Note: the PDK is modified. The flow below ran on IHP SG13G2 with a modified .lib file, in which the cells' delays, pin capacitances and power were randomly rescaled. The results are therefore not those of the original IHP SG13G2. The other PDK files (.lef, .gds, wire RC) are unchanged.

<file path="src/rtl/sextium_mem_bridge.sv">
// Memory-side bridge between the Sextium core memory port and an asynchronous SRAM.
// Runs setup / access / ack / recover phases with a configurable number of wait states.
module sextium_mem_bridge #(
    parameter int unsigned WAIT_CYCLES = 2,
    parameter int unsigned ADDR_W      = 16
) (
    input  logic              clock,
    input  logic              reset,
    input  logic [15:0]       addr_bus,
    input  logic [15:0]       mem_bus_out,
    input  logic              mem_read,
    input  logic              mem_write,
    output logic [15:0]       mem_bus_in,
    output logic              mem_ack,
    output logic              busy,
    output logic [ADDR_W-1:0] sram_addr,
    output logic [15:0]       sram_dq_out,
    input  logic [15:0]       sram_dq_in,
    output logic              sram_dq_oe,
    output logic              sram_ce_n,
    output logic              sram_oe_n,
    output logic              sram_we_n
);

    typedef enum logic [2:0] {StIdle, StSetup, StAccess, StAck, StRecover} state_e;

    localparam logic [3:0] WaitInit = 4'(WAIT_CYCLES);

    state_e     state_q, state_d;
    logic [3:0] cnt_q, cnt_d;
    logic       wr_q, wr_d;
    logic       latch;
    logic       capture;
    logic       ce_n_d, oe_n_d, we_n_d, dq_oe_d, ack_d;

    // Upper core address bits are intentionally dropped when ADDR_W < 16.
    logic unused_addr;
    assign unused_addr = ^addr_bus;

    always_comb begin
        state_d = state_q;
        cnt_d   = cnt_q;
        wr_d    = wr_q;
        latch   = 1'b0;
        ce_n_d  = 1'b1;
        oe_n_d  = 1'b1;
        we_n_d  = 1'b1;
        dq_oe_d = 1'b0;
        ack_d   = 1'b0;
        unique case (state_q)
            StIdle: begin
                if (mem_read || mem_write) begin
                    state_d = StSetup;
                    wr_d    = mem_write;
                    latch   = 1'b1;
                end
            end
            StSetup: begin
                cnt_d   = WaitInit;
                state_d = StAccess;
                ce_n_d  = 1'b0;
                oe_n_d  = wr_q;
                dq_oe_d = wr_q;
            end
            StAccess: begin
                if (cnt_q == 4'd0) begin
                    state_d = StAck;
                end else begin
                    cnt_d = cnt_q - 4'd1;
                end
                ce_n_d  = 1'b0;
                we_n_d  = ~wr_q;
                oe_n_d  = wr_q;
                dq_oe_d = wr_q;
            end
            StAck: begin
                state_d = StRecover;
                ack_d   = 1'b1;
                dq_oe_d = wr_q;
            end
            StRecover: state_d = StIdle;
            default:   state_d = StIdle;
        endcase
    end

    // Strobes are registered from the current state, so they trail the state by one edge;
    // read data is captured on the edge that closes the visible access window.
    assign capture = (state_q == StAck) && !wr_q;

    always_ff @(posedge clock) begin
        if (reset) begin
            state_q     <= StIdle;
            cnt_q       <= 4'd0;
            wr_q        <= 1'b0;
            mem_bus_in  <= 16'h0000;
            mem_ack     <= 1'b0;
            busy        <= 1'b0;
            sram_addr   <= '0;
            sram_dq_out <= 16'h0000;
            sram_dq_oe  <= 1'b0;
            sram_ce_n   <= 1'b1;
            sram_oe_n   <= 1'b1;
            sram_we_n   <= 1'b1;
        end else begin
            state_q    <= state_d;
            cnt_q      <= cnt_d;
            wr_q       <= wr_d;
            mem_ack    <= ack_d;
            busy       <= (state_d != StIdle);
            sram_dq_oe <= dq_oe_d;
            sram_ce_n  <= ce_n_d;
            sram_oe_n  <= oe_n_d;
            sram_we_n  <= we_n_d;
            if (latch) begin
                sram_addr   <= addr_bus[ADDR_W-1:0];
                sram_dq_out <= mem_bus_out;
            end
            if (capture) begin
                mem_bus_in <= sram_dq_in;
            end
        end
    end

endmodule

</file>
<file path="config.mk">
export PLATFORM = ihp-sg13g2
export DESIGN_NAME = sextium_mem_bridge
export DESIGN_NICKNAME = d
export VERILOG_FILES = /design/src/rtl/sextium_mem_bridge.sv
export SDC_FILE = /design/constraint.sdc
export NUM_CORES = 1
export LEC_CHECK = 0
export BUFFER_PORTS_ARGS = -buffer_cell sg13g2_buf_4
export CORE_MARGIN = 20
export CORE_UTILIZATION = 43
export DETAILED_ROUTE_END_ITERATION = 8
export LIB_FILES = /design/modified/sg13g2_stdcell_typ_1p20V_25C.lib
export PLACE_DENSITY = 0.71
export RECOVER_POWER = 50
export SLEW_MARGIN = 20
export SYNTH_ARGS = -nofsm -noshare
export SYNTH_HDL_FRONTEND = slang
export SYNTH_SLANG_ARGS = --single-unit
</file>
<file path="constraint.sdc">
create_clock -name clock -period 0.8 [get_ports clock]
set_input_delay 0.08 -clock clock [delete_from_list [all_inputs] [get_ports clock]]
set_output_delay 0.08 -clock clock [all_outputs]
set_load 0.05 [all_outputs]
</file>
<file path="ihp-sg13g2_excerpts/config.mk">
# From ihp-sg13g2/config.mk (excerpt)
# A value set with ?= is a default, which the design's own settings replace.
export DONT_USE_CELLS += \
sg13g2_lgcp_1 \
sg13g2_sighold \
sg13g2_slgcp_1 \
sg13g2_dfrbp_2
export IO_PLACER_V ?= Metal2
export IO_PLACER_H ?= Metal3
export CORE_MARGIN ?= 17.5
export PLACE_DENSITY ?= 0.65
export MIN_ROUTING_LAYER    ?= Metal2
export MAX_ROUTING_LAYER    ?= Metal5
</file>
<file path="ihp-sg13g2_excerpts/tech.lef">
# From ihp-sg13g2/lef/sg13g2_tech.lef (excerpt)
LAYER Metal1
  TYPE ROUTING ;
  DIRECTION HORIZONTAL ;
  PITCH 0.42 ;
  WIDTH 0.16 ;
END Metal1
LAYER Metal2
  TYPE ROUTING ;
  DIRECTION VERTICAL ;
  PITCH 0.48 ;
  WIDTH 0.20 ;
END Metal2
LAYER Metal3
  TYPE ROUTING ;
  DIRECTION HORIZONTAL ;
  PITCH 0.42 ;
  WIDTH 0.20 ;
END Metal3
LAYER Metal4
  TYPE ROUTING ;
  DIRECTION VERTICAL ;
  PITCH 0.48 ;
  WIDTH 0.20 ;
END Metal4
LAYER Metal5
  TYPE ROUTING ;
  DIRECTION HORIZONTAL ;
  PITCH 0.42 ;
  WIDTH 0.20 ;
END Metal5
# From ihp-sg13g2/lef/sg13g2_stdcell.lef (excerpt)
SITE CoreSite
  CLASS CORE ;
  SIZE 0.48 BY 3.78 ;
END CoreSite
</file>
<file path="ihp-sg13g2_excerpts/setRC.tcl">
# From ihp-sg13g2/setRC.tcl (excerpt)
# kohm/um and pF/um, for estimates until the routed wires are extracted.
set_layer_rc -layer Metal2 -resistance 2.53519E-03 -capacitance 1.69121E-04
set_layer_rc -layer Metal3 -resistance 1.54329E-03 -capacitance 1.82832E-04
set_layer_rc -layer Metal4 -resistance 6.31424E-04 -capacitance 1.66454E-04
set_layer_rc -layer Metal5 -resistance 6.84051E-04 -capacitance 8.57431E-05
set_wire_rc -signal -resistance 2.07259E-03 -capacitance 1.73072E-04
set_wire_rc -clock -resistance 2.48603E-03 -capacitance 1.44812E-04
</file>
<file path="ihp-sg13g2_excerpts/modified/cells.lib">
/* modified .lib (not the original values) */
/* Excerpt of the modified library that the flow read. It holds, for a selection of cell families,
   the type with the most total area after synthesis of run 1. Some cells of the worst setup path
   after synthesis of run 1 are included. Some of that path's arcs have their delay table, with only
   the index points near the path's slews and loads. The other tables are samples, cut to their
   first index points. Other cells, attributes and tables are omitted. */
/* /design/modified/sg13g2_stdcell_typ_1p20V_25C.lib (modified) */
library (sg13g2_stdcell_typ_1p20V_25C) {
  delay_model : table_lookup;
  capacitive_load_unit (1,pf);
  leakage_power_unit : "1pW";
  time_unit : "1ns";
  voltage_unit : "1V";
  nom_voltage : 1.2;
  power_lut_template (POWER_7x7ds1) {
    variable_1 : input_transition_time;
    variable_2 : total_output_net_capacitance;
  }
  lu_table_template (TIMING_DELAY_7x7ds1) {
    variable_1 : input_net_transition;
    variable_2 : total_output_net_capacitance;
  }
  power_lut_template (passive_POWER_7x1ds1) {
    variable_1 : input_transition_time;
  }
  cell (sg13g2_a21oi_1) {
    area : 9.072;
    cell_leakage_power : 51.5147;
    pin (Y) {
      direction : "output";
      function : "!((A1*A2)+B1)";
      internal_power () {
        related_pin : "B1";
        rise_power (POWER_7x7ds1) {
          index_1 ("0.0186, 0.0966, 0.174");
          index_2 ("0.001, 0.0234");
          values ( \
            "0.00182997, 0.00219508", \
            "0.00178146, 0.00199201", \
            "0.00190712, 0.00192954" \
          );
        }
      }
    }
    pin (A1) {
      direction : "input";
      capacitance : 0.00283308;
    }
    pin (A2) {
      direction : "input";
      capacitance : 0.00286652;
    }
    pin (B1) {
      direction : "input";
      capacitance : 0.00270559;
    }
  }
  cell (sg13g2_a21oi_2) {
    area : 14.5152;
    pin (Y) {
      direction : "output";
      function : "!((A1*A2)+B1)";
      timing () {
        related_pin : "A2";
        timing_sense : negative_unate;
        timing_type : combinational;
        cell_rise (TIMING_DELAY_7x7ds1) {
          index_1 ("0.0186, 0.0966");
          index_2 ("0.001, 0.0468");
          values ( \
            "0.0254977, 0.0928615", \
            "0.0392743, 0.109428" \
          );
        }
      }
    }
    pin (A1) {
      direction : "input";
      capacitance : 0.00546426;
    }
    pin (A2) {
      direction : "input";
      capacitance : 0.00571546;
    }
    pin (B1) {
      direction : "input";
      capacitance : 0.0053017;
    }
  }
  cell (sg13g2_buf_16) {
    area : 45.36;
    pin (X) {
      direction : "output";
      function : "A";
      timing () {
        related_pin : "A";
        timing_sense : positive_unate;
        timing_type : combinational;
        cell_rise (TIMING_DELAY_7x7ds1) {
          index_1 ("0.0186, 0.0966");
          index_2 ("0.001, 0.3744, 0.624");
          values ( \
            "0.0520517, 0.120846, 0.161823", \
            "0.0870573, 0.156962, 0.197852" \
          );
        }
      }
    }
    pin (A) {
      direction : "input";
      capacitance : 0.0153449;
    }
  }
  cell (sg13g2_buf_8) {
    area : 23.5872;
    cell_leakage_power : 325.564;
    pin (X) {
      direction : "output";
      function : "A";
    }
    pin (A) {
      direction : "input";
      capacitance : 0.0077092;
    }
  }
  cell (sg13g2_dfrbpq_1) {
    area : 48.9888;
    cell_leakage_power : 193.996;
    pin (Q) {
      direction : "output";
      function : "IQ";
      timing () {
        related_pin : "CLK";
        timing_sense : non_unate;
        timing_type : rising_edge;
        cell_rise (TIMING_DELAY_7x7ds1) {
          index_1 ("0.0186, 0.0966");
          index_2 ("0.0648, 0.108, 0.18");
          values ( \
            "0.205413, 0.278333, 0.399831", \
            "0.228534, 0.301503, 0.423078" \
          );
        }
      }
    }
    pin (CLK) {
      direction : "input";
      capacitance : 0.00202187;
      internal_power () {
        rise_power (passive_POWER_7x1ds1) {
          index_1 ("0.0186, 0.0966, 0.174");
          values ( \
            "0.0100526, 0.00970106, 0.00972508" \
          );
        }
      }
    }
    pin (D) {
      direction : "input";
      capacitance : 0.00103632;
    }
    pin (RESET_B) {
      direction : "input";
      capacitance : 0.00371326;
    }
    ff (IQ,IQN) {
      clear : "RESET_B'";
      clocked_on : "CLK";
      next_state : "D";
    }
  }
  cell (sg13g2_inv_1) {
    area : 5.4432;
    cell_leakage_power : 43.4722;
    pin (Y) {
      direction : "output";
      function : "!(A)";
      timing () {
        related_pin : "A";
        timing_sense : negative_unate;
        timing_type : combinational;
        cell_rise (TIMING_DELAY_7x7ds1) {
          index_1 ("0.0186, 0.0966, 0.174");
          index_2 ("0.001, 0.0234, 0.039");
          values ( \
            "0.0180969, 0.0747093, 0.112761", \
            "0.0350534, 0.112094, 0.151661", \
            "0.0435242, 0.141706, 0.185889" \
          );
        }
      }
    }
    pin (A) {
      direction : "input";
      capacitance : 0.00232263;
    }
  }
  cell (sg13g2_nand2_1) {
    area : 7.2576;
    cell_leakage_power : 56.8719;
    pin (Y) {
      direction : "output";
      function : "!(A*B)";
      internal_power () {
        related_pin : "B";
        rise_power (POWER_7x7ds1) {
          index_1 ("0.0186, 0.0966");
          index_2 ("0.001, 0.0234");
          values ( \
            "0.00289641, 0.00311548", \
            "0.00266989, 0.00291335" \
          );
        }
      }
    }
    pin (A) {
      direction : "input";
      capacitance : 0.00285707;
    }
    pin (B) {
      direction : "input";
      capacitance : 0.00294834;
    }
  }
  cell (sg13g2_nand2_2) {
    area : 10.8864;
    pin (Y) {
      direction : "output";
      function : "!(A*B)";
      timing () {
        related_pin : "B";
        timing_sense : negative_unate;
        timing_type : combinational;
        cell_fall (TIMING_DELAY_7x7ds1) {
          index_1 ("0.0186, 0.0966");
          index_2 ("0.001, 0.0468");
          values ( \
            "0.0197885, 0.0785792", \
            "0.0338397, 0.10039" \
          );
        }
      }
    }
    pin (A) {
      direction : "input";
      capacitance : 0.0055357;
    }
    pin (B) {
      direction : "input";
      capacitance : 0.005656;
    }
  }
  cell (sg13g2_nor2_1) {
    area : 7.2576;
    cell_leakage_power : 43.1202;
    pin (Y) {
      direction : "output";
      function : "!(A+B)";
      timing () {
        related_pin : "A";
        timing_sense : negative_unate;
        timing_type : combinational;
        cell_rise (TIMING_DELAY_7x7ds1) {
          index_1 ("0.0186, 0.0966, 0.174");
          index_2 ("0.001, 0.0234");
          values ( \
            "0.020974, 0.0864585", \
            "0.0328053, 0.10202", \
            "0.039234, 0.115598" \
          );
        }
      }
    }
    pin (A) {
      direction : "input";
      capacitance : 0.00307109;
    }
    pin (B) {
      direction : "input";
      capacitance : 0.00294825;
    }
  }
  cell (sg13g2_o21ai_1) {
    area : 9.072;
    cell_leakage_power : 59.5208;
    pin (Y) {
      direction : "output";
      function : "!((A1+A2)*B1)";
      timing () {
        related_pin : "A1";
        timing_sense : negative_unate;
        timing_type : combinational;
        cell_rise (TIMING_DELAY_7x7ds1) {
          index_1 ("0.0186, 0.0966, 0.174");
          index_2 ("0.001, 0.0234");
          values ( \
            "0.0634994, 0.212446", \
            "0.0905809, 0.24323", \
            "0.10819, 0.269577" \
          );
        }
      }
    }
    pin (A1) {
      direction : "input";
      capacitance : 0.00286582;
    }
    pin (A2) {
      direction : "input";
      capacitance : 0.00283951;
    }
    pin (B1) {
      direction : "input";
      capacitance : 0.00272819;
    }
  }
  cell (sg13g2_or3_1) {
    area : 12.7008;
    cell_leakage_power : 47.55;
    pin (X) {
      direction : "output";
      function : "(A+B+C)";
      timing () {
        related_pin : "B";
        timing_sense : positive_unate;
        timing_type : combinational;
        cell_rise (TIMING_DELAY_7x7ds1) {
          index_1 ("0.0186, 0.0966, 0.174");
          index_2 ("0.001, 0.0234");
          values ( \
            "0.0545074, 0.113215", \
            "0.0887436, 0.147999", \
            "0.111343, 0.171725" \
          );
        }
      }
    }
    pin (A) {
      direction : "input";
      capacitance : 0.00238669;
    }
    pin (B) {
      direction : "input";
      capacitance : 0.00232542;
    }
    pin (C) {
      direction : "input";
      capacitance : 0.00221083;
    }
  }
  cell (sg13g2_tiehi) {
    area : 7.2576;
    cell_leakage_power : 21.4845;
    pin (L_HI) {
      direction : "output";
      function : "1";
    }
  }
  cell (sg13g2_xor2_1) {
    area : 14.5152;
    cell_leakage_power : 121.979;
    pin (X) {
      direction : "output";
      function : "(A^B)";
      timing () {
        related_pin : "A";
        timing_sense : non_unate;
        timing_type : combinational;
        cell_rise (TIMING_DELAY_7x7ds1) {
          index_1 ("0.0186, 0.0966, 0.174");
          index_2 ("0.001, 0.0234, 0.039");
          values ( \
            "0.0328867, 0.106774, 0.157378", \
            "0.0489102, 0.12531, 0.176079", \
            "0.058716, 0.140913, 0.192107" \
          );
        }
      }
    }
    pin (A) {
      direction : "input";
      capacitance : 0.00442386;
    }
    pin (B) {
      direction : "input";
      capacitance : 0.00395442;
    }
  }
}
</file>
Results with the modified .lib:
== Yosys cells after proc, flatten, opt, wreduce, memory -nomap -nowiden ==
Index checks and enable logic that the tools add are counted.

* Register bits after elaboration: 62
* Output and inout port bits: 54

* Bitwise operators: 4
* Reductions and logical operators: 14
* Mux-type cells: 9
* Eq/ne operators: 4
* Add/subtract/negate cells: 1

{| class="wikitable"
|+ Operators by type and width
! cell !! number
|-
| 3-bit one-hot mux with 4 select lines || 1
|-
| 4-bit one-hot mux with 2 select lines || 1
|-
| 2-bit OR reduction || 4
|-
| 3-bit by 2-bit == test with 1-bit output (second input constant) || 2
|-
| 3-bit two-way mux || 2
|-
| 4-bit logical NOT || 1
|-
| 1-bit two-way mux || 4
|-
| 4-bit two-way mux || 1
|-
| 1-bit inverter || 4
|-
| 2-bit AND reduction || 2
|-
| 4-bit by 1-bit subtractor with 4-bit output (second input constant) || 1
|-
| 3-bit by 1-bit == test with 1-bit output (second input constant) || 1
|-
| 3-bit logical NOT || 1
|-
| 3-bit nonzero test || 1
|-
| 3-bit OR reduction || 1
|-
| 2-bit inequality test (second input constant) || 1
|-
| 2-bit nonzero test || 1
|-
| 1-bit logical AND || 1
|-
| 1-bit logical NOT || 1
|-
| 1-bit logical OR || 1
|}

== Logic depth before layout (Yosys ltp) ==
Gate-level depths: netlist of run 1.

* Word-level depth: 4
* Mapped depth: 6
* Depth with buffers taken out: 4

== Worst setup path before layout of run 1 ==
No wires, ideal clock.

* Path type: reg2reg
* Start point: register mem_ack (netlist name)
* End point: register mem_bus_in[10]
* Required time: 0.730 ns
* Cell stages (with the launch flop): 6
* Setup slack: 0.186 ns
* Data arrival time: 0.544 ns
* Library setup time: 0.070 ns
* Buffers on the path: 2
* Cells stage by stage: dfrbpq_1 -> or3_1 -> buf_4 -> buf_16 -> nand2_2 -> a21oi_2

{| class="wikitable"
|+ RTL lines
! what !! RTL line !! RTL
|-
| end signal: assignment || 119 || <nowiki>mem_bus_in <= sram_dq_in;</nowiki>
|-
| end: declaration || 13 || <nowiki>output logic [15:0] mem_bus_in,</nowiki>
|}

== Final worst setup path of run 1 ==
* Start point: input mem_read
* End point: register sram_dq_out[5]

* Cells in the longest elaborated chain, start to end: 3

{| class="wikitable"
|+ Ends and longest elaborated chain
! what !! RTL line !! RTL
|-
| start: declaration || 11 || <nowiki>input logic mem_read,</nowiki>
|-
| 1-bit logical OR || 52 || <nowiki>if (mem_read || mem_write) begin</nowiki>
|-
| 1-bit two-way mux || 52 ||
|-
| 1-bit two-way mux || 50 || <nowiki>unique case (state_q)</nowiki>
|-
| end signal: assignment || 116 || <nowiki>sram_dq_out <= mem_bus_out;</nowiki>
|-
| end: declaration || 17 || <nowiki>output logic [15:0] sram_dq_out,</nowiki>
|}

Every way passes these cells.
A chain may end at the register's enable or synchronous reset.

== Cells and area after synthesis of run 1, for the excerpt's cell types ==
{| class="wikitable"
|+ Cells by type
! cell type !! number !! area of all instances (um^2)
|-
| dfrbpq_1 || 61 || 2,988.3
|-
| nand2_1 || 89 || 645.9
|-
| a21oi_1 || 43 || 390.1
|-
| a21oi_2 || 10 || 145.2
|-
| nand2_2 || 11 || 119.8
|-
| buf_8 || 3 || 70.8
|-
| nor2_1 || 9 || 65.3
|-
| buf_16 || 1 || 45.4
|-
| o21ai_1 || 2 || 18.1
|-
| inv_1 || 3 || 16.3
|-
| xor2_1 || 1 || 14.5
|-
| or3_1 || 1 || 12.7
|-
| tiehi || 1 || 7.3
|-
| types not in the excerpt (13) || 34 || 352.0
|-
| total || 269 || 4,891.6
|}

== Slew, load and delay along the worst setup path after synthesis of run 1 ==
No wires, ideal clock.

* Path type: reg2reg
* Clock arrival at the launching flip-flop: 0.0000 ns

{| class="wikitable"
|+ Arc by arc
! cell type !! pins !! transitions !! input transition (ns) !! load capacitance (pF) !! cell delay (ns) !! arrival at the output (ns)
|-
| dfrbpq_1 || CLK -> Q || rise -> rise || 0.0000 || 0.0663 || 0.2025 || 0.2025
|-
| or3_1 || B -> X || rise -> rise || 0.1678 || 0.0035 || 0.1162 || 0.3186
|-
| buf_4 || A -> X || rise -> rise || 0.0271 || 0.0340 || 0.0952 || 0.4139
|-
| buf_16 || A -> X || rise -> rise || 0.0472 || 0.0589 || 0.0756 || 0.4895
|-
| nand2_2 || B -> Y || rise -> fall || 0.0277 || 0.0056 || 0.0274 || 0.5169
|-
| a21oi_2 || A2 -> Y || fall -> rise || 0.0297 || 0.0010 || 0.0275 || 0.5444
|}

* Data arrival time: 0.5444 ns
* Required time: 0.7300 ns
* Setup slack: 0.1856 ns

Results with the modified .lib:
==> metrics.txt, run 1 <==
# TYPE chip_impl_metric gauge
chip_impl_metric{name="clk_latency",unit="ps"} 290
chip_impl_metric{name="stdcell_area",unit="sq mm"} 0.007760
chip_impl_metric{name="setup_total_negative_slack",unit="ps"} 0
chip_impl_metric{name="grt.overflow.total",unit=""} 0
chip_impl_metric{name="postSynthAreaPerCell",unit="sq um"} 18.18
chip_impl_metric{name="drive_gt1_share",unit="%"} 20.27
chip_impl_metric{name="routabilityCongestion",unit=""} 0.5395
chip_impl_metric{name="clkSinkCount",unit=""} 61
chip_impl_metric{name="dp_cells",unit=""} 446
chip_impl_metric{name="final-hold-violation-count",unit=""} 0
chip_impl_metric{name="post_synth_inst_count",unit=""} 269
chip_impl_metric{name="floorplan.tapcells",unit=""} 0
chip_impl_metric{name="placement.io_buffers",unit=""} 105
chip_impl_metric{name="synth.cell_area",unit="sq mm"} 0.004892
chip_impl_metric{name="ff2ff_path_depth",unit=""} 5
chip_impl_info{name="hold_end",value="mem_bus_in[0]$_SDFFE_PP0P_"} 1
chip_impl_metric{name="top_level_ports",unit=""} 106
chip_impl_metric{name="worstPathBufferInverterCount",unit=""} 3
chip_impl_metric{name="vdd_drop_max",unit="V"} 0.01251
chip_impl_info{name="worst_setup_path_start_kind",value="primary input"} 1
chip_impl_metric{name="period_share",unit="%"} 90.54
chip_impl_metric{name="postCtsHoldBufs",unit=""} 52
chip_impl_metric{name="grt_max_degree",unit=""} 17
chip_impl_info{name="setup.worst_path.end_class",value="register"} 1
chip_impl_metric{name="aggregate_routed_wire_length",unit="microns"} 11610
chip_impl_info{name="hp-start",value="mem_bus_in[0]$_SDFFE_PP0P_"} 1
chip_impl_metric{name="fp.dieArea",unit="sq mm"} 0.02151
chip_impl_metric{name="viasPerCell",unit=""} 4.819
chip_impl_metric{name="route.antenna.remaining_nets",unit=""} 0
chip_impl_info{name="final_common_cell",value="nand2_1"} 1
chip_impl_info{name="timing.rr.start",value="mem_ack$_SDFF_PP0_"} 1
chip_impl_metric{name="die_x",unit="microns"} 146.7
chip_impl_info{name="most-common-layout-cells",value="89 x nand2_1, 73 x buf_1, 61 x dfrbpq_1, 61 x tiehi, 61 x buf_4"} 1
chip_impl_info{name="path_delay_family",value="buffers and inverters"} 1
chip_impl_metric{name="final_net_count",unit=""} 569
chip_impl_metric{name="post-cts-setup-buffers",unit=""} 0
chip_impl_metric{name="number_of_flip_flops_and_latches_in_the_synthesized_netlist",unit=""} 61
chip_impl_metric{name="clock_path_buffers",unit=""} 2
chip_impl_metric{name="max_cap_viol_count",unit=""} 0
chip_impl_info{name="path_class",value="primary input to register"} 1
chip_impl_metric{name="clock_tree.htree_level_count",unit=""} 4
chip_impl_metric{name="drv_fanout",unit=""} 1
chip_impl_metric{name="timing.reg2reg.setup_slack",unit="ps"} 90
chip_impl_metric{name="drt_first_iter_violations",unit=""} 120
chip_impl_metric{name="cp_data_required_time",unit="ps"} 1020
chip_impl_metric{name="grt_antenna_before_repair",unit=""} 0
chip_impl_metric{name="grt_pass1_vias",unit=""} 2647
chip_impl_info{name="rsz_0062_raised_after_global_routing",value="no"} 1
chip_impl_metric{name="initial_core_util",unit="%"} 45.18
chip_impl_metric{name="min_path_cells",unit=""} 2
chip_impl_metric{name="slew_viol_final",unit=""} 0
chip_impl_metric{name="slowest_delay",unit="ps"} 340
chip_impl_info{name="timing.hold.worst.class",value="register to register"} 1
chip_impl_metric{name="area_delta_synth_final",unit="%"} 58.64
chip_impl_info{name="synthDominantAreaCellType",value="dfrbpq_1"} 1
chip_impl_metric{name="whs",unit="ps"} 162.3
chip_impl_metric{name="synth_seq_area_share",unit="%"} 61.09
chip_impl_metric{name="post_cts.resized_instances",unit=""} 0
chip_impl_metric{name="p_leak",unit="nW"} 103.8
chip_impl_metric{name="drc",unit=""} 0
chip_impl_metric{name="max-slew-margin-rel",unit="%"} 91.06
chip_impl_metric{name="synth_top_cell_area_share",unit="%"} 61.09
chip_impl_metric{name="finalWorstSetupSlack",unit="ps"} 75.72
chip_impl_metric{name="crit_fanout",unit=""} 8
chip_impl_metric{name="final-instance-count-excl-fill",unit=""} 518
chip_impl_metric{name="reg_clk_slew_reported_paths",unit="ps"} 30
chip_impl_info{name="ctsRootBufferMaster",value="buf_4"} 1
chip_impl_metric{name="post-dp-hpwl",unit="microns"} 8560
chip_impl_metric{name="inserted_diodes",unit=""} 0
chip_impl_metric{name="core_region",unit="sq mm"} 0.01083
chip_impl_metric{name="worstMarginPinSlew",unit="ps"} 224.2
chip_impl_info{name="cp_slowest_cell",value="dlygate4sd3_1"} 1
chip_impl_info{name="failed_checks",value="max-fanout violations"} 1
chip_impl_metric{name="cts_inserted_buffers",unit=""} 17
chip_impl_metric{name="setup_viol",unit=""} 0
chip_impl_info{name="capture_point_of_the_worst_reg_to_reg_path",value="wr_q$_SDFFE_PP0P_"} 1
chip_impl_metric{name="avgRoutedWirePerCell",unit="microns"} 22.41
chip_impl_metric{name="chip_height",unit="microns"} 146.7
chip_impl_metric{name="timing.clock.skew",unit="ps"} 1.358
chip_impl_info{name="crit_chain",value="dlygate4sd3_1 > buf_4 > nor2_1 > nand2b_1 > buf_1 > nand2_1 > a21oi_1"} 1
chip_impl_metric{name="post_dp_cell_area",unit="sq mm"} 0.006842
chip_impl_info{name="outcome",value="finished, violations left"} 1
chip_impl_metric{name="cellPowerDensity",unit="mW/mm^2"} 1167
chip_impl_metric{name="first_pass_grt_wire_length",unit="microns"} 18050
chip_impl_metric{name="critical_path_arrival",unit="ps"} 940
chip_impl_metric{name="unique_cell_type_count_in_the_yosys_netlist",unit=""} 26
chip_impl_metric{name="globalRouteTotalUtil",unit="%"} 7.658
chip_impl_metric{name="dp_worst_setup_slack",unit="ps"} 139.9
chip_impl_info{name="tritoncts",value="done"} 1
chip_impl_info{name="synth.area.top_cells",value="dfrbpq_1 61%, nand2_1 13%, a21oi_1 8.0%, a21oi_2 3.0%, nand2_2 2.4%"} 1
chip_impl_metric{name="detailedRoute.firstPassIterationCount",unit=""} 4
chip_impl_metric{name="num_rows",unit=""} 27
chip_impl_metric{name="via_count",unit=""} 2496
chip_impl_metric{name="fmax",unit="GHz"} 1.381
chip_impl_metric{name="layout_min_cycle_time",unit="ps"} 724.3
chip_impl_metric{name="synth_warnings",unit=""} 1
state kept, by name, indices dropped and copies added, names as in the netlist:
signal and flops:
sram_we_n 1, cnt_q 4, sram_dq_out 16, mem_ack 1, sram_addr 16, wr_q 1, busy 1, sram_oe_n 1
state_q 2, sram_dq_oe 1, mem_bus_in 16, sram_ce_n 1
through the flow:
step | power (mW) | utilization [%]
2_1_floorplan | 6.085 | -
3_3_place_gp | 6.848 | 63.20
3_5_place_dp | 6.893 | 63.20
4_1_cts | 9.327 | 74.86
5_1_grt | 9.501 | 71.68
6_report | 9.059 | 71.68
cells in the mapped netlist (all sizes together):
cell type  count
or3            1
nor2b          2
o21ai          2
a22oi          1
a21oi         53
tiehi          1
a21o           1
nor3           8
nand3b         1
nand2        100
nor2           9
xor2           1
dfrbpq        61
nand3          1
nor4           3
buf           17
nand2b         4
inv            3
kinds of logic (layout without fill, tap and decap cells):
kind of cell | after synthesis | after routing | share of synthesized area, %
AOI/OAI and AO/OA | 57 | 57 | 11.79
xor gates and xnor gates | 1 | 1 | 0.2967
buffers and inverters | 20 | 209 | 5.341
DFF | 61 | 61 | 61.09
other | 1 | 61 | 0.1484
and+or+nand+nor | 129 | 129 | 21.33
cell type report:
cell class,count,area (sq um)
inverter,3,16.33
tie,61,442.7
multi-input combinational,187,1635
clock buffer,20,413.7
timing repair buffer,186,2264
fill,514,3066
sequential,61,2988
worst reg2reg max path: stages (launching register included):
cell,delay (ps)
dfrbpq_1,140
nor3_2,70
nand2_1,40
a22oi_1,30
dlygate4sd3_1,340
nor2_1,20
per-layer routing:
layer,share of wire [%],GRT usage (%),routed length (microns)
Metal4,1.3,0,156
Metal2,57,20.56,6573
Metal3,42,11.23,4878
Metal5,0,0,0
how the worst max path moves through the flow:
stage                                  start                     endpoint  slack, ps  depth (start not counted)
after floorplan           mem_ack$_SDFF_PP0_  mem_bus_in[10]$_SDFFE_PP0P_        190                          5
after global routing                mem_read  sram_dq_out[1]$_SDFFE_PP0P_         20                          7
after global placement    mem_ack$_SDFF_PP0_  sram_dq_out[5]$_SDFFE_PP0P_        140                          5
final                               mem_read  sram_dq_out[5]$_SDFFE_PP0P_         80                          7
after CTS                          mem_write  sram_dq_out[5]$_SDFFE_PP0P_         90                          7
after detailed placement  mem_ack$_SDFF_PP0_  sram_dq_out[5]$_SDFFE_PP0P_        140                          5
power breakdown:
part	switching, mW	total [mW]	internal (mW)
clock network	0.719	2.24	1.52
registers	0.169	4.48	4.31
logic	1.46	2.34	0.885
(Power assumes the default switching activity.)
==> run 2, diff against run 1 <==
Settings changed: CORE_ASPECT_RATIO set to 1.2, SKIP_LAST_GASP set to 1.
Results with the modified .lib:
==> metrics.txt, run 2 (synthesis gave the netlist of run 1 again) <==
# TYPE chip_impl_metric gauge
chip_impl_metric{name="drc",unit=""} 0
chip_impl_metric{name="min_path_cells",unit=""} 2
chip_impl_metric{name="post-dp-hpwl",unit="microns"} 8737
chip_impl_info{name="failed_checks",value="max-fanout violations"} 1
chip_impl_info{name="hp-start",value="sram_addr[8]$_SDFFE_PP0P_"} 1
chip_impl_metric{name="setup_total_negative_slack",unit="ps"} 0
chip_impl_metric{name="reg_clk_slew_reported_paths",unit="ps"} 30
chip_impl_metric{name="period_share",unit="%"} 88.93
chip_impl_metric{name="grt.overflow.total",unit=""} 0
chip_impl_metric{name="slowest_delay",unit="ps"} 320
chip_impl_info{name="most-common-layout-cells",value="90 x nand2_1, 67 x buf_1, 66 x buf_4, 61 x tiehi, 60 x dfrbpq_1"} 1
chip_impl_metric{name="route.antenna.remaining_nets",unit=""} 0
chip_impl_info{name="final_common_cell",value="nand2_1"} 1
chip_impl_info{name="capture_point_of_the_worst_reg_to_reg_path",value="wr_q$_SDFFE_PP0P_"} 1
chip_impl_info{name="tritoncts",value="done"} 1
chip_impl_info{name="hold_end",value="sram_addr[8]$_SDFFE_PP0P_"} 1
chip_impl_metric{name="core_region",unit="sq mm"} 0.01100
chip_impl_metric{name="timing.reg2reg.setup_slack",unit="ps"} 90
chip_impl_metric{name="initial_core_util",unit="%"} 44.49
chip_impl_info{name="timing.rr.start",value="mem_ack$_SDFF_PP0_"} 1
chip_impl_metric{name="crit_fanout",unit=""} 8
chip_impl_info{name="path_class",value="primary input to register"} 1
chip_impl_metric{name="max_cap_viol_count",unit=""} 0
chip_impl_metric{name="critical_path_arrival",unit="ps"} 930
chip_impl_metric{name="clock_tree.htree_level_count",unit=""} 4
chip_impl_metric{name="area_delta_synth_final",unit="%"} 59.31
chip_impl_metric{name="layout.core_utilization",unit="%"} 70.87
chip_impl_metric{name="final-instance-count-excl-fill",unit=""} 516
chip_impl_metric{name="grt_max_degree",unit=""} 17
chip_impl_metric{name="worstMarginPinSlew",unit="ps"} 230.5
chip_impl_metric{name="timing.clock.skew",unit="ps"} 2.369
chip_impl_metric{name="cellPowerDensity",unit="mW/mm^2"} 1163
chip_impl_metric{name="inserted_diodes",unit=""} 0
chip_impl_metric{name="worstPathBufferInverterCount",unit=""} 4
chip_impl_metric{name="chip_height",unit="microns"} 156.8
chip_impl_metric{name="dr_wl_metal3",unit="microns"} 4975
chip_impl_metric{name="layout_min_cycle_time",unit="ps"} 711.5
chip_impl_metric{name="cts_inserted_buffers",unit=""} 17
chip_impl_info{name="path_delay_family",value="buffers and inverters"} 1
chip_impl_metric{name="clk_latency",unit="ps"} 290
chip_impl_info{name="registers_with_the_highest_flip_flop_counts",value="mem_bus_in x16, sram_addr x16, sram_dq_out x16"} 1
chip_impl_metric{name="die_x",unit="microns"} 137.4
chip_impl_metric{name="cp_data_required_time",unit="ps"} 1020
chip_impl_metric{name="vdd_drop_max",unit="V"} 0.01041
chip_impl_metric{name="grt_pass1_vias",unit=""} 2697
chip_impl_metric{name="clkSinkCount",unit=""} 61
chip_impl_info{name="crit_chain",value="dlygate4sd3_1 > buf_1 > buf_1 > buf_1 > a21oi_1"} 1
chip_impl_metric{name="ff2ff_path_depth",unit=""} 5
chip_impl_metric{name="placement.io_buffers",unit=""} 105
chip_impl_info{name="worst_setup_path_start_kind",value="primary input"} 1
chip_impl_metric{name="clock_path_buffers",unit=""} 2
chip_impl_metric{name="routabilityCongestion",unit=""} 0.5581
chip_impl_metric{name="wl_metal4",unit="microns"} 209
chip_impl_metric{name="slew_viol_final",unit=""} 0
chip_impl_metric{name="stdcell_area",unit="sq mm"} 0.007793
chip_impl_metric{name="avgRoutedWirePerCell",unit="microns"} 23.02
chip_impl_metric{name="drv_fanout",unit=""} 1
chip_impl_metric{name="drt_first_iter_violations",unit=""} 136
chip_impl_info{name="rsz_0062_raised_after_global_routing",value="no"} 1
chip_impl_metric{name="num_rows",unit=""} 30
chip_impl_info{name="crit_path_frequent_cell",value="buf_1"} 1
chip_impl_metric{name="detailedRoute.firstPassIterationCount",unit=""} 4
chip_impl_info{name="cp-startpoint",value="reset"} 1
chip_impl_info{name="cp_slowest_cell",value="dlygate4sd3_1"} 1
chip_impl_metric{name="setup_viol",unit=""} 0
chip_impl_metric{name="wirelength_metal2",unit="microns"} 6692
chip_impl_metric{name="final_net_count",unit=""} 567
chip_impl_metric{name="floorplan.tapcells",unit=""} 0
chip_impl_metric{name="final-hold-violation-count",unit=""} 0
chip_impl_metric{name="first_pass_grt_wire_length",unit="microns"} 18600
chip_impl_metric{name="post_dp_cell_area",unit="sq mm"} 0.006824
chip_impl_metric{name="viasPerCell",unit=""} 4.845
chip_impl_info{name="outcome",value="finished, violations left"} 1
chip_impl_info{name="ctsRootBufferMaster",value="buf_4"} 1
chip_impl_info{name="timing.hold.worst.class",value="register to register"} 1
chip_impl_metric{name="dp_cells",unit=""} 444
chip_impl_metric{name="post-cts-setup-buffers",unit=""} 0
chip_impl_metric{name="max-slew-margin-rel",unit="%"} 90.81
chip_impl_metric{name="via_count",unit=""} 2500
chip_impl_info{name="setup.worst_path.end_class",value="register"} 1
chip_impl_metric{name="globalRouteTotalUtil",unit="%"} 7.965
chip_impl_metric{name="fmax",unit="GHz"} 1.406
chip_impl_metric{name="n_fill_cell",unit=""} 526
chip_impl_metric{name="aggregate_routed_wire_length",unit="microns"} 11880
chip_impl_metric{name="fp.dieArea",unit="sq mm"} 0.02154
chip_impl_metric{name="drive_gt1_share",unit="%"} 21.12
chip_impl_metric{name="grt_antenna_before_repair",unit=""} 0
chip_impl_metric{name="top_level_ports",unit=""} 106
chip_impl_metric{name="p_leak",unit="nW"} 107.8
==> run 2: cell count changes in the layout (fill, tap and decap cells not counted), sizes merged <==
| cell | before | now |
|---|---|---|
| buf | 154 | 152 |
==> run 2: final cells by class <==
class,count,area (sq um),share of cell area (%)
repair buffers,184,2299,29.50
flip-flops and latches,61,2990,38.37
inverters,3,16.33,0.2095
tie cells,61,442.7,5.681
multi-input cells,187,1631,20.93
clock buffers,20,413.7,5.308
==> run 2: what timing repair did <==
action                                  4_1_cts  5_1_grt
hold buffers                                 52        0
hold endpoints to repair                     50        0
endpoints found under the setup margin        1        1
gates resized for setup                       2        1
cloned                                        0        0
==> run 2: layer usage <==
layer,global-route usage (%),vias up,part of all wire [%]
Metal4,0.08989,2,1.8
Metal2,21.91,1095,56
Metal5,0,-,0.0084
Metal3,11.44,38,42
Metal1,-,1365,-
==> run 2: per-stage QoR <==
| step | power, mW | hold slack (ps) | setup WS, ps |
|---|---|---|---|
| global placement | 6.855 | 160.2 | 145.2 |
| CTS | 9.344 | 166.4 | 30.42 |
| finish | 9.065 | 162.6 | 88.53 |
| global route | 9.507 | 170.5 | 46.40 |
| detailed placement | 6.898 | 162.0 | 127.6 |
| floorplan | 6.085 | 133.0 | 185.6 |
==> run 2: report_power, final <==
part           internal [mW]  switching (mW)  total (mW)
combinational          0.898            1.46        2.36
sequential              4.31           0.162        4.47
clock                   1.52           0.714        2.23
==> run 2: worst max path at each step <==
stage	depth (start not counted)	slack (ps)	endpoint
2_1_floorplan	5	190	mem_bus_in[10]$_SDFFE_PP0P_
3_3_place_gp	5	150	sram_addr[11]$_SDFFE_PP0P_
3_5_place_dp	5	130	sram_dq_out[8]$_SDFFE_PP0P_
4_1_cts	2	30	mem_ack
5_1_grt	7	50	sram_addr[12]$_SDFFE_PP0P_
6_report	5	90	mem_bus_in[4]$_SDFFE_PP0P_
==> run 2: tightest hold or removal path, stage by stage (launching register included) <==
cell	delay [ps]
dfrbpq_1	100
nand2_1	20
a21oi_1	20
==> run 3, diff against run 2 <==
Settings changed: BUFFER_PORTS_ARGS -buffer_cell sg13g2_buf_4 to -buffer_cell sg13g2_buf_2, CORE_MARGIN 20 to not set.
Results with the modified .lib:
==> metrics.txt, run 3 (synthesis gave the netlist of run 1 again) <==
# TYPE chip_impl_metric gauge
chip_impl_info{name="path_class",value="register to output port"} 1
chip_impl_metric{name="placement.io_buffers",unit=""} 105
chip_impl_metric{name="grt.overflow.total",unit=""} 0
chip_impl_metric{name="routabilityCongestion",unit=""} 0.5268
chip_impl_metric{name="clock_tree.htree_level_count",unit=""} 4
chip_impl_metric{name="grt_max_degree",unit=""} 17
chip_impl_metric{name="clkSinkCount",unit=""} 61
chip_impl_metric{name="aggregate_routed_wire_length",unit="microns"} 11450
chip_impl_metric{name="inserted_diodes",unit=""} 0
chip_impl_info{name="top_layer",value="Metal4"} 1
chip_impl_metric{name="p_leak",unit="nW"} 110.1
chip_impl_metric{name="max_cap_viol_count",unit=""} 0
chip_impl_metric{name="final_net_count",unit=""} 569
chip_impl_metric{name="core_region",unit="sq mm"} 0.01100
chip_impl_metric{name="layout.core_utilization",unit="%"} 68.30
chip_impl_metric{name="reg_clk_slew_reported_paths",unit="ps"} 30
chip_impl_metric{name="layout_min_cycle_time",unit="ps"} 739.2
chip_impl_metric{name="die_x",unit="microns"} 132.4
chip_impl_info{name="most-common-layout-cells",value="89 x nand2_1, 71 x buf_2, 61 x tiehi, 61 x buf_1, 60 x dfrbpq_1"} 1
chip_impl_metric{name="drc",unit=""} 0
chip_impl_metric{name="top_level_ports",unit=""} 106
chip_impl_info{name="timing.hold.worst.class",value="register to register"} 1
chip_impl_info{name="rsz_0062_raised_after_global_routing",value="no"} 1
chip_impl_metric{name="clk_latency",unit="ps"} 290
chip_impl_metric{name="clock_path_buffers",unit=""} 2
chip_impl_metric{name="final-hold-violation-count",unit=""} 0
chip_impl_metric{name="cellPowerDensity",unit="mW/mm^2"} 1201
chip_impl_metric{name="slowest_delay",unit="ps"} 130
chip_impl_info{name="tritoncts",value="done"} 1
chip_impl_info{name="worst_setup_path_start_kind",value="register"} 1
chip_impl_metric{name="whs",unit="ps"} 162.2
chip_impl_metric{name="detailedRoute.firstPassIterationCount",unit=""} 4
chip_impl_info{name="failed_checks",value="max-fanout violations"} 1
chip_impl_metric{name="wl_metal4",unit="microns"} 339
chip_impl_info{name="crit_chain",value="buf_8 > buf_4 > buf_8"} 1
chip_impl_metric{name="vdd_drop_max",unit="V"} 0.01308
chip_impl_metric{name="grt_pass1_vias",unit=""} 2661
chip_impl_info{name="outcome",value="finished, violations left"} 1
chip_impl_metric{name="initial_core_util",unit="%"} 44.49
chip_impl_metric{name="timing.clock.skew",unit="ps"} 3.382
chip_impl_metric{name="cts_inserted_buffers",unit=""} 17
chip_impl_metric{name="setup_total_negative_slack",unit="ps"} 0
chip_impl_metric{name="post-dp-hpwl",unit="microns"} 8386
chip_impl_metric{name="stdcell_area",unit="sq mm"} 0.007510
chip_impl_info{name="registers_with_the_highest_flip_flop_counts",value="mem_bus_in x16, sram_addr x16, sram_dq_out x16"} 1
chip_impl_metric{name="wirelength_metal2",unit="microns"} 6351
chip_impl_metric{name="grt_antenna_before_repair",unit=""} 0
chip_impl_metric{name="num_rows",unit=""} 30
chip_impl_metric{name="drive_gt1_share",unit="%"} 22.39
chip_impl_info{name="crit_path_frequent_cell",value="buf_8"} 1
chip_impl_metric{name="first_pass_grt_wire_length",unit="microns"} 17910
chip_impl_metric{name="post_dp_cell_area",unit="sq mm"} 0.006289
chip_impl_metric{name="crit_fanout",unit=""} 6
chip_impl_metric{name="globalRouteTotalUtil",unit="%"} 8.109
chip_impl_info{name="setup.worst_path.end_class",value="output port"} 1
chip_impl_metric{name="fmax",unit="GHz"} 1.353
chip_impl_metric{name="slew_viol_final",unit=""} 0
chip_impl_metric{name="critical_path_arrival",unit="ps"} 660
chip_impl_metric{name="viasPerCell",unit=""} 4.863
chip_impl_metric{name="drt_first_iter_violations",unit=""} 150
chip_impl_metric{name="area_delta_synth_final",unit="%"} 53.52
chip_impl_metric{name="max-slew-margin-rel",unit="%"} 91.37
chip_impl_info{name="ctsRootBufferMaster",value="buf_4"} 1
chip_impl_metric{name="avgRoutedWirePerCell",unit="microns"} 22.10
chip_impl_metric{name="drv_fanout",unit=""} 1
chip_impl_metric{name="period_share",unit="%"} 92.40
chip_impl_metric{name="fp.dieArea",unit="sq mm"} 0.02010
chip_impl_metric{name="dr_wl_metal3",unit="microns"} 4757
chip_impl_metric{name="route.antenna.remaining_nets",unit=""} 0
chip_impl_info{name="cp_slowest_cell",value="dfrbpq_2"} 1
chip_impl_metric{name="worstMarginPinSlew",unit="ps"} 216.4
chip_impl_metric{name="chip_height",unit="microns"} 151.8
chip_impl_metric{name="floorplan.tapcells",unit=""} 0
chip_impl_metric{name="cp_data_required_time",unit="ps"} 720
chip_impl_metric{name="via_count",unit=""} 2519
chip_impl_metric{name="setup_viol",unit=""} 0
chip_impl_info{name="final_common_cell",value="nand2_1"} 1
run 3: cell types whose count changed in the layout (fill, tap and decap cells not counted):
| cell | before | now |
|---|---|---|
| nand2_1 | 90 | 89 |
| buf_2 | 2 | 71 |
| buf_1 | 67 | 61 |
| nand2_2 | 10 | 11 |
| buf_4 | 66 | 2 |
| a21oi_1 | 43 | 45 |
| buf_8 | 17 | 20 |
| a21oi_2 | 10 | 8 |
run 3: layer usage:
layer | track usage (%) | vias to the layer above
Metal3 | 11.63 | 58
Metal1 | - | 1368
Metal4 | 0.1606 | 0
Metal5 | 0 | -
Metal2 | 21.87 | 1093
run 3: worst paths after layout:
| check | start | slack [ps] | end | cells past startpoint |
|---|---|---|---|---|
| max | mem_ack$_SDFF_PP0_ | 60 | mem_ack | 3 |
| min | sram_dq_out[3]$_SDFFE_PP0P_ | 160 | sram_dq_out[3]$_SDFFE_PP0P_ | 2 |
| max reg2reg | state_q[0]$_SDFF_PP0_ | 80 | wr_q$_SDFFE_PP0P_ | 5 |
| min reg2reg | sram_dq_out[3]$_SDFFE_PP0P_ | 160 | sram_dq_out[3]$_SDFFE_PP0P_ | 2 |
run 3: final cells by class:
class	instances	area, sq um
inverters	3	16.33
multi-input cells	187	1624
clock buffers	20	413.7
repair buffers	186	2023
tie cells	61	442.7
flip-flops and latches	61	2990
fillers	545	3485
run 3: per-stage QoR:
step                      power [mW]  std cells  worst slack (ps)
after detailed placement       6.694        446             133.9
after floorplan                6.085        329             185.6
after global placement         6.643        446             145.9
after global routing           9.436        518             14.83
final                          9.021        518             60.82
after CTS                      9.120        518            0.5035
run 3: repair_timing:
action                     CTS  global route
hold endpoints to repair    55             0
setup endpoints to repair    1             1
hold buffers                52             0
setup buffers                0             0
gates resized for setup      5             2
run 3: power by group:
part | total (mW) | switching, mW | internal, mW
logic | 2.30 | 1.45 | 0.858
registers | 4.48 | 0.175 | 4.31
clock network | 2.23 | 0.714 | 1.52
run 3: worst max-delay path, delay by kind of cell, from the launching register on:
family,cells,cell delay [ps]
buf+inv,3,240
flops,1,130
